### src/rtl/brl_shift_ctrl.sv
// brl_shift_ctrl: sequences a 32-bit rotate/shift through a shared barrel
// rotate-left unit that can only rotate by 0..15 per pass. Right shifts are
// mapped onto an equivalent left rotate, and the result is then masked (or
// sign-filled) in a final cycle to turn the rotate into a shift.
module brl_shift_ctrl #(
    parameter int DATA_W   = 32,
    parameter int STEP_MAX = 15
) (
    input  logic              i_clk,
    input  logic              i_rst_n,
    input  logic              i_start,
    input  logic [DATA_W-1:0] i_data,
    input  logic [4:0]        i_amt,
    input  logic [1:0]        i_op,
    input  logic [DATA_W-1:0] i_brl,
    output logic [DATA_W-1:0] o_brl_b,
    output logic [3:0]        o_brl_sel,
    output logic              o_busy,
    output logic              o_done,
    output logic [DATA_W-1:0] o_result
);

    // Operation encodings: bit 1 set means a right shift (rotate the other way).
    localparam logic [1:0] OP_ROL = 2'b00;
    localparam logic [1:0] OP_SLL = 2'b01;
    localparam logic [1:0] OP_SRL = 2'b10;
    localparam logic [1:0] OP_SRA = 2'b11;

    localparam logic [4:0]        STEP_LIM = 5'(STEP_MAX);
    localparam logic [DATA_W-1:0] ALL_ONES = {DATA_W{1'b1}};

    typedef enum logic [1:0] {
        ST_IDLE = 2'd0,
        ST_ROT  = 2'd1,
        ST_FIN  = 2'd2
    } state_t;

    state_t            state_q, state_d;
    logic [DATA_W-1:0] acc_q, acc_d;
    logic [4:0]        amt_q, amt_d;
    logic [1:0]        op_q, op_d;
    logic              sign_q, sign_d;
    logic [4:0]        rem_q, rem_d;
    logic              done_q, done_d;
    logic [DATA_W-1:0] result_q, result_d;

    logic [3:0]        sel_s;
    logic [4:0]        rot_s;
    logic [DATA_W-1:0] masked_s;
    logic [DATA_W-1:0] keep_lo_s;
    logic [DATA_W-1:0] keep_hi_s;

    // Per-pass rotate select: largest step the barrel unit allows, only while rotating.
    always_comb begin
        sel_s = 4'd0;
        if (state_q == ST_ROT) begin
            if (rem_q > STEP_LIM) begin
                sel_s = STEP_LIM[3:0];
            end else begin
                sel_s = rem_q[3:0];
            end
        end else begin
            sel_s = 4'd0;
        end
    end

    // Effective left rotate for a new request: right shifts rotate by (32-n) mod 32.
    always_comb begin
        rot_s = 5'd0;
        if (i_op[1]) begin
            rot_s = 5'd0 - i_amt;
        end else begin
            rot_s = i_amt;
        end
    end

    // Fill mask turning the rotated accumulator into a shift result; n=0 keeps all bits.
    always_comb begin
        keep_lo_s = ALL_ONES << amt_q;
        keep_hi_s = ALL_ONES >> amt_q;
        masked_s  = acc_q;
        case (op_q)
            OP_ROL:  masked_s = acc_q;
            OP_SLL:  masked_s = acc_q & keep_lo_s;
            OP_SRL:  masked_s = acc_q & keep_hi_s;
            OP_SRA:  masked_s = (acc_q & keep_hi_s) | ({DATA_W{sign_q}} & ~keep_hi_s);
            default: masked_s = acc_q;
        endcase
    end

    // Next-state logic: accept in IDLE, one barrel pass per ROT cycle, finish in FIN.
    always_comb begin
        state_d  = state_q;
        acc_d    = acc_q;
        amt_d    = amt_q;
        op_d     = op_q;
        sign_d   = sign_q;
        rem_d    = rem_q;
        done_d   = 1'b0;
        result_d = result_q;
        case (state_q)
            ST_IDLE: begin
                if (i_start) begin
                    acc_d  = i_data;
                    amt_d  = i_amt;
                    op_d   = i_op;
                    sign_d = i_data[DATA_W-1];
                    rem_d  = rot_s;
                    if (rot_s != 5'd0) begin
                        state_d = ST_ROT;
                    end else begin
                        state_d = ST_FIN;
                    end
                end else begin
                    state_d = ST_IDLE;
                end
            end
            ST_ROT: begin
                acc_d = i_brl;
                rem_d = rem_q - {1'b0, sel_s};
                if (rem_d == 5'd0) begin
                    state_d = ST_FIN;
                end else begin
                    state_d = ST_ROT;
                end
            end
            ST_FIN: begin
                result_d = masked_s;
                done_d   = 1'b1;
                state_d  = ST_IDLE;
            end
            default: begin
                state_d = ST_IDLE;
            end
        endcase
    end

    // State and datapath registers; reset aborts any operation without a done pulse.
    always_ff @(posedge i_clk or negedge i_rst_n) begin
        if (!i_rst_n) begin
            state_q  <= ST_IDLE;
            acc_q    <= {DATA_W{1'b0}};
            amt_q    <= 5'd0;
            op_q     <= 2'b00;
            sign_q   <= 1'b0;
            rem_q    <= 5'd0;
            done_q   <= 1'b0;
            result_q <= {DATA_W{1'b0}};
        end else begin
            state_q  <= state_d;
            acc_q    <= acc_d;
            amt_q    <= amt_d;
            op_q     <= op_d;
            sign_q   <= sign_d;
            rem_q    <= rem_d;
            done_q   <= done_d;
            result_q <= result_d;
        end
    end

    assign o_brl_b   = acc_q;
    assign o_brl_sel = sel_s;
    assign o_busy    = (state_q != ST_IDLE);
    assign o_done    = done_q;
    assign o_result  = result_q;

endmodule

### config.mk
export PLATFORM = ihp-sg13g2
export DESIGN_NAME = brl_shift_ctrl
export DESIGN_NICKNAME = d
export VERILOG_FILES = /design/src/rtl/brl_shift_ctrl.sv
export SDC_FILE = /design/constraint.sdc
export NUM_CORES = 1
export LEC_CHECK = 0
export BUFFER_PORTS_ARGS = -buffer_cell sg13g2_buf_2
export CORE_ASPECT_RATIO = 0.75
export CORE_MARGIN = 20
export CORE_UTILIZATION = 43
export CTS_CLUSTER_DIAMETER = 120
export DETAILED_ROUTE_END_ITERATION = 7
export PLACE_DENSITY_LB_ADDON = 0.3
export REMOVE_ABC_BUFFERS = 1
export SYNTH_ARGS = -nofsm -noshare
export SYNTH_HDL_FRONTEND = slang
export SYNTH_SLANG_ARGS = --single-unit
### constraint.sdc
create_clock -name i_clk -period 0.9 [get_ports i_clk]
set_input_delay 0.135 -clock i_clk [delete_from_list [all_inputs] [get_ports i_clk]]
set_output_delay 0.135 -clock i_clk [all_outputs]
set_load 0.03 [all_outputs]
Word level (Yosys, flattened, before mapping)
Cells that the tools add are included.
Storage, ports and cells
  word-level logic and storage cells: 45
  output and inout port bits: 70
  register bits: 80
Cells by class
  shift operators: 2
  reductions and logical operators: 8
  equal/unequal tests: 6
  mux-type cells: 13
  magnitude comparators: 1
  add/sub/neg operators: 2
  bitwise operators: 5
Operator list (number)
  case mux 32 bit (4 select lines): 1
  AND 32 bit: 3
  case mux 32 bit (2 select lines): 1
  two-way mux 32 bit: 1
  inverter 32 bit: 1
  OR 32 bit: 1
  left shift 32 x 5 -> 32 bit, first input constant: 1
  right shift 32 x 5 -> 32 bit, first input constant: 1
  two-way mux 5 bit: 2
  case mux 5 bit (2 select lines): 1
  two-way mux 4 bit: 2
  equality test 2 bit, second input constant: 3
  two-way mux 2 bit: 3
  > comparator 5 x 4 -> 1 bit, second input constant: 1
  logical NOT 5 bit: 1
  nonzero test 5 bit: 1
  subtractor 1 x 5 -> 5 bit, first input constant: 1
  subtractor 5 x 4 -> 5 bit: 1
  equality test 2 x 1 -> 1 bit, second input constant: 2
  logical NOT 2 bit: 2
  case mux 2 bit (2 select lines): 1
  AND reduction 2 bit: 2
  nonzero test 2 bit: 2
  inequality test 2 bit, second input constant: 1
  two-way mux 1 bit: 1

Depth between registers and ports, before layout
Gate-level depths: netlist of run 1.
  depth after elaboration: 7
  mapped depth: 7

Worst setup path after synthesis of run 1
Ideal clock, no wire load.
  kind: register to register
  start: reg amt_q[3]
  end: reg result_q[30], in the netlist o_result[30]
  required time: 0.772 ns
  buffers on the path: 2
  path slack: -0.034 ns
  cell stages (with the launch flop): 7
  arrival time: 0.805 ns
  period minus slack after synthesis: 0.934 ns
  cells stage by stage: dfrbpq_1 > buf_16 > buf_16 > or4_1 > and2_1 > nand3b_1 > o21ai_1
On the way
  word-level cells in the longest chain between the ends: 5
  elaborated cells between the ends (all ways): 8
Ends and longest elaborated chain
  start: declaration: RTL line 40  | logic [4:0] amt_q, amt_d;
  start signal: assignment: RTL line 152  | amt_q <= amt_d;
  right shift 32 x 5 -> 32 bit: RTL line 80  | keep_hi_s = ALL_ONES >> amt_q;
  inverter 32 bit: RTL line 86  | OP_SRA: masked_s = (acc_q & keep_hi_s) | ({DATA_W{sign_q}} & ~keep_hi_s);
  AND 32 bit: RTL line 86
  OR 32 bit: RTL line 86
  case mux 32 bit (4 select lines) (*): RTL line 82  | case (op_q)
  end signal: assignment: RTL line 148  | result_q <= {DATA_W{1'b0}};
  end signal: assignment: RTL line 157  | result_q <= result_d;
  end: declaration: RTL line 45  | logic [DATA_W-1:0] result_q, result_d;
Every way passes the cells marked *; elsewhere a longest branch is shown, timed or not.
A chain may end at the register's enable or synchronous reset.

Worst setup path in the final report of run 1
  start: reg amt_q[2]
  end: reg result_q[14], in the netlist o_result[14]
The elaborated chain is that of the path after synthesis.

==> metrics.txt, run 1 <==
crit path kind=flip-flop to flip-flop; initial antenna violation count=0; Ports=144; Final nets=947; insertion delay to the later sink of the worst-skew pair=300 ps; Hold EP=amt_q[3]; overall routed net length=27,950 microns; largest net degree at the start of global routing=17; Final Max Tran Viols=0; outcome=complete, but fails checks; Die X=202.6 microns; Post-synth top cells=o21ai_1, a22oi_1, dfrbpq_1; failing checks=max-fanout violations, negative setup slack; hold path start=i_amt[3]; Worst-Margin Slew=285.7 ps; WL/cell=32.09 microns; internal power=16.38 mW; Power Total=25.33 mW; Final Critical Period=1094 ps; crit start category=flip-flop; CTS Sinks=80; Flop pwr share=32.9%; Initial Utilization=44.86%; Final Skew=3.229 ps; Clock H-tree levels=4; post-synth cell types=32; Switching Fraction=35.34%; main flop type after synthesis=dfrbpq_1; Max Fclk=0.9138 GHz; sequential element share of the synthesized area=45.97%; CTS root buf=buf_8; leakage=500.9 nW; Synth top area share=45.97%; R2R depth=7; gpl congestion=0.5931; maximum VDD drop=0.04090 V; RSZ-0062 raised after global routing=true; Worst Slack Setup Final=-194.3 ps; Core Region=19,010 sq um; First-pass DRT Iterations=4; CTS tree=done; Via Count=5,769; WP data arrival=1260 ps; top-count cell post-synth=o21ai_1; power density cells=1889 nW/um^2; Psw=8.952 mW; DP Wirelength=19,830 microns; YS warnings=1; Final Core Density=70.55%; maximum buffer depth of the clock tree=2; reg2reg start=amt_q[2]; combinational share of power=52.0%; Row Count=31; TritonCTS Buffers=17; # setup viols final=75; CP endpoint kind=flip-flop; drt initial violations=373; #FFs+latches synth=80; PortBufs=143; die area=32,810 sq um; vias in the first global route=5,493; max-fanout violation count=1; Post-Synthesis Cells=539; Rel. slew slack=88.61%; Clk pwr share=15.1%; DRC viols=0; Post-Syn Area=8528 sq um; top cells by area, synth=dfrbpq_1, a22oi_1, o21ai_1, mux2_1, a21oi_1; Post-Route Setup TNS=-6536 ps; Final ANT Viol Nets=0; layout cell share with drive strength beyond 1=40.30%; Layout Cells excl Fill=871; Worst Hold Depth=3; ant diodes=0; setup slack, reg-to-reg=-190 ps; Fin. Hold Viols=0; grt ovf=0; area grow syn2layout=57.28%; Die Y=162.0 microns; top cell type by total area after synthesis=dfrbpq_1; HP Class=primary input to flip-flop; Worst EP required=1070 ps; Final period util=121.6%; Placed Cells=785; global router's overall resource usage=10.47%; Well-Tap Cells=0; CTS clk-pin slew, worst paths=30 ps; via/cell ratio=6.623; Reg-to-Reg End=o_result[14]; Mean Syn Cell Area=15.82 sq um; CP Max Fanout=5; global-route wire length before repair=39,160 microns; Max Cap Viol=0
-- layout by cell type, fill, tap and decap left out, drive strengths merged --
cell type and instances:
or4 2, inv 30, and4 2, nand2 27, nand3 20, nor2 23
nand3b 6, a21o 11, or2 5, nand2b 11, nand4 6, a22oi 86
buf 389, nor2b 8, or3 7, and2 7, a21oi 23, a221oi 4
and3 2, o21ai 92, nor3 12, nor4 2, mux2 13, xnor2 3
dfrbpq 80
-- cells by family (layout without fill, tap and decap cells) --
group	count (synthesis)	count (layout)	share of synthesized area, %
AO/OA/AOI/OAI	216	216	25.50
AND/OR/NAND/NOR	140	140	15.20
buffers and inverters	87	419	10.05
flip-flops	80	80	45.97
multiplexers	13	13	2.767
XOR/XNOR	3	3	0.5108
-- worst max-delay path: stages, from the launching register on --
cell and delay, ps:
dfrbpq_2 220, buf_8 100, buf_8 70, buf_1 60
or2_1 140, a21oi_2 100, a221oi_1 160, o21ai_1 110
-- routing by layer --
metal	up-vias	GRT usage (%)	wire [microns]	part of all wire [%]
Metal5	-	0	0	0
Metal4	0	0.3976	2049	7.3
Metal3	347	18.20	13020	47
Metal2	2723	23.97	12880	46
Metal1	2699	-	-	-
-- power groups by stage --
stage               Sequential [mW]  Combinational [mW]  Clock [mW]
finish                         8.33                13.2        3.83
global route                   8.49                13.9        4.01
CTS                            8.27                11.3        3.85
detailed placement             8.24                9.31           0
global placement               8.18                9.06           0
floorplan                      9.60                3.31           0
-- state kept, by name, summed over array words and instances (netlist names) --
name	flops
op_q	2
o_brl_b	32
amt_q	5
sign_q	1
o_done	1
state_q	2
o_result	32
rem_q	5
-- final cells by class --
cell class,count,area [sq um]
repair buffers,372,4560
multi-input cells,372,3981
fillers,821,5599
flip-flops and latches,80,3935
inverters,30,186.9
clock buffers,17,749.3
-- how the worst max path moves through the flow --
stage	start	end	depth (start not counted)
after floorplan	state_q[1]	o_result[19]	5
after global placement	op_q[0]	o_result[15]	5
after detailed placement	amt_q[4]	o_result[19]	5
after CTS	state_q[1]	o_brl_sel[1]	6
after global routing	state_q[1]	o_brl_sel[1]	6
final	amt_q[2]	o_result[14]	7
-- per-stage QoR --
| step | area, sq um | hold WS, ps | worst slack [ps] |
|---|---|---|---|
| after CTS | 12500 | 12.40 | -180.1 |
| after detailed placement | 10710 | 278.0 | -181.7 |
| after floorplan | 7835 | 230.6 | -1386 |
| after global routing | 13410 | 12.28 | -271.1 |
| final | 13410 | 34.54 | -194.3 |
| after global placement | 10710 | 272.0 | -152.1 |
-- repair_timing --
| action | 4_1_cts | 5_1_grt |
|---|---|---|
| endpoints found under the setup margin | 77 | 83 |
| hold buffers | 0 | 0 |
| setup buffers | 45 | 46 |
| pin swaps | 82 | 77 |
| resized for setup | 129 | 86 |
| cloned | 0 | 0 |
Power figures use the tool's default switching activity.
==> run 2, diff against run 1 <==
--- a/config.mk
+++ b/config.mk
@@ -5,6 +5,7 @@
 export SDC_FILE = /design/constraint.sdc
 export NUM_CORES = 1
 export LEC_CHECK = 0
+export ABC_AREA = 1
 export BUFFER_PORTS_ARGS = -buffer_cell sg13g2_buf_2
 export CORE_ASPECT_RATIO = 0.75
 export CORE_MARGIN = 20
==> constraint.sdc (replaced) <==
create_clock -name i_clk -period 0.99 [get_ports i_clk]
set_input_delay 0.1485 -clock i_clk [delete_from_list [all_inputs] [get_ports i_clk]]
set_output_delay 0.1485 -clock i_clk [all_outputs]
set_load 0.03 [all_outputs]
==> metrics.txt, run 2 <==
Initial Utilization=44.16% (-0.70 points); post-synth cell types=27 (-16%); Final Skew=9.231 ps (+6.002 ps); Max Fclk=0.9345 GHz; CP cell instances=inv_2 -> nor2_2 -> buf_2 -> nand2_2 -> nand2_1 -> buf_4; gpl congestion=0.5540 (-6.6%); Post-Synthesis Cells=593 (+10%); outcome=complete, but fails checks; top cell type by total area after synthesis=dfrbpq_1; Post-synth top cells=o21ai_1, nand2_1, dfrbpq_1; maximum buffer depth of the clock tree=2 (unchanged); Layout Cells excl Fill=878 (+0.80%); main flop type after synthesis=dfrbpq_1; via/cell ratio=5.772 (-13%); crit path kind=flip-flop to primary output; Fin. Hold Viols=0 (unchanged); Placed Cells=820 (+4.5%); Worst Slack Setup Final=-80.09 ps (+114.2 ps); Final Max Tran Viols=0 (unchanged); Mean Syn Cell Area=13.91 sq um (-12%); DP Wirelength=18,130 microns (-8.6%); R2R depth=9 (+2); reg2reg start=state_q[0]; overall routed net length=23,660 microns (-15%); CTS root buf=buf_8; Die X=199.9 microns (-1.3%); Clock H-tree levels=4 (unchanged); largest net degree at the start of global routing=17 (unchanged); PortBufs=143 (unchanged); Setup crit end=o_brl_sel[3]; Final nets=954 (+0.74%); global router's overall resource usage=9.304% (-1.2 points); Via Count=5,068 (-12%); initial antenna violation count=0 (unchanged); # setup viols final=24 (-68%); beginning of the critical path=state_q[0]; Post-Syn Area=8246 sq um (-3.3%); setup slack, reg-to-reg=-40 ps (+150 ps); drt initial violations=233 (-38%); Die Y=159.9 microns (-1.3%); insertion delay to the later sink of the worst-skew pair=300 ps (about the same); cts hold-fix bufs=0 (unchanged); YS warnings=1 (unchanged); CP Max Fanout=4 (-1); power density cells=1730 nW/um^2 (-8.4%); CTS Sinks=80 (unchanged); CP endpoint kind=primary output; DRC viols=0 (unchanged); leakage=512.5 nW (+2.3%); WP data arrival=920 ps (-340 ps); CP max stage delay=190 ps (-30 ps); Worst EP required=840 ps (-230 ps); Final Critical Period=1070 ps; area grow syn2layout=46.69%; Power Total=20.93 mW (-17%); Well-Tap Cells=0 (unchanged); crit start category=flip-flop; sequential element share of the synthesized area=47.53% (+1.6 points); Core Region=18,670 sq um (-1.8%); max-fanout violation count=1 (unchanged); Final ANT Viol Nets=0 (unchanged); Synth top area share=47.53% (+1.6 points); Rel. slew slack=91.94% (+3.3 points); #FFs+latches synth=80 (unchanged); ant diodes=0 (unchanged); global-route wire length before repair=34,010 microns (-13%); Fill cells=971 (+18%); Ports=144 (unchanged); Row Count=31 (unchanged); First-pass DRT Iterations=4 (unchanged); Slowest cell on crit path=dfrbpq_1; die area=31,970 sq um (-2.6%); failing checks=max-fanout violations, negative setup slack; top-count cell post-synth=o21ai_1; CTS clk-pin slew, worst paths=30 ps (about the same); most frequent cells in the layout=buf_2, o21ai_1, buf_1, nand2_1, dfrbpq_1; HP Class=primary input to flip-flop; top cells by area, synth=dfrbpq_1, o21ai_1, nand2_1, a21oi_1, inv_1; leading cell type in the layout, fill and taps excluded=buf_2; vias in the first global route=4,988 (-9.2%); WL/cell=26.95 microns (-16%); RSZ-0062 raised after global routing=true; maximum VDD drop=0.02665 V (-35%); CTS tree=done; layout cell share with drive strength beyond 1=36.45% (-3.9 points); Reg-to-Reg End=o_brl_b[9]; TritonCTS Buffers=17 (unchanged); grt ovf=0 (unchanged); Worst-Margin Slew=202.1 ps (-83.59 ps); Max Cap Viol=0 (unchanged); pre-CTS setup slack=-150.3 ps (+31.34 ps); Final period util=108.1%
-- run 2: cell types whose count changed after synthesis, sizes merged, moves of 10 or more --
cell   before  now
a21o       11    1
a21oi      23   46
a22oi      86   18
buf        57   32
inv        30   85
mux2       13    2
nand2      27  109
nor2       23   64
nor3       12    2
o21ai      92  121
-- run 2: worst min-delay path by stage --
stage | start | end | slack [ps] | cells past startpoint
2_1_floorplan | i_rst_n | amt_q[0] | 250 | 0
3_3_place_gp | o_result[7] | o_result[7] | 280 | 2
3_5_place_dp | o_result[25] | o_result[25] | 280 | 2
4_1_cts | i_op[0] | op_q[0] | 5 | 3
5_1_grt | i_op[0] | op_q[0] | 9 | 3
6_report | i_op[0] | op_q[0] | 20 | 3
-- run 2: cell families (layout without fill, tap and decap cells) --
family | Yosys count | count (layout) | synth area share, %
mux | 2 | 2 | 0.4401
buf+inv | 117 | 402 | 10.98
simple gates | 205 | 205 | 19.63
xor+xnor | 2 | 2 | 0.3521
compound gates | 187 | 187 | 21.07
flops | 80 | 80 | 47.53
-- run 2: worst max-delay path: cells and delay by family, from the launching register on --
family | cells | cell delay, ps
buffers and inverters | 3 | 270
flip-flops | 1 | 190
AND/OR/NAND/NOR | 3 | 180
-- run 2: cell type report --
| type | instances | area, sq um | share of cell area [%] |
|---|---|---|---|
| flip-flops and latches | 80 | 3934 | 32.52 |
| multi-input cells | 396 | 3656 | 30.22 |
| repair buffers | 300 | 3221 | 26.62 |
| clock buffers | 17 | 749.3 | 6.195 |
| inverters | 85 | 537.1 | 4.440 |
-- run 2: power by group --
| group | switching [mW] | internal (mW) |
|---|---|---|
| sequential | 0.763 | 6.63 |
| combinational | 5.82 | 4.25 |
| clock | 1.04 | 2.42 |
| total | 7.62 | 13.3 |
-- run 2: per-layer routing --
| layer | global-route usage (%) | share of wire [%] | up-vias | routed length [microns] |
|---|---|---|---|---|
| Metal5 | 0 | 0 | - | 0 |
| Metal4 | 0.1238 | 4.6 | 0 | 1082 |
| Metal3 | 15.79 | 45 | 187 | 10640 |
| Metal2 | 21.89 | 50 | 2302 | 11940 |
| Metal1 | - | - | 2579 | - |
-- run 2: through the flow --
step	hold WS, ps	util [%]	TNS, ps	instance area (sq um)
2_1_floorplan	245.5	-	-62320	7847
3_3_place_gp	278.7	54.67	-376.6	10210
3_5_place_dp	283.7	54.71	-2249	10220
4_1_cts	4.911	59.92	-368.9	11190
5_1_grt	9.006	64.78	-3230	12100
6_report	19.82	64.78	-637.8	12100
-- run 2: repair_timing --
item | in CTS | in global routing
pin swaps | 3 | 35
setup endpoints to repair | 55 | 71
resized for setup | 41 | 107
setup buffers | 7 | 35
hold endpoints to repair | 0 | 0
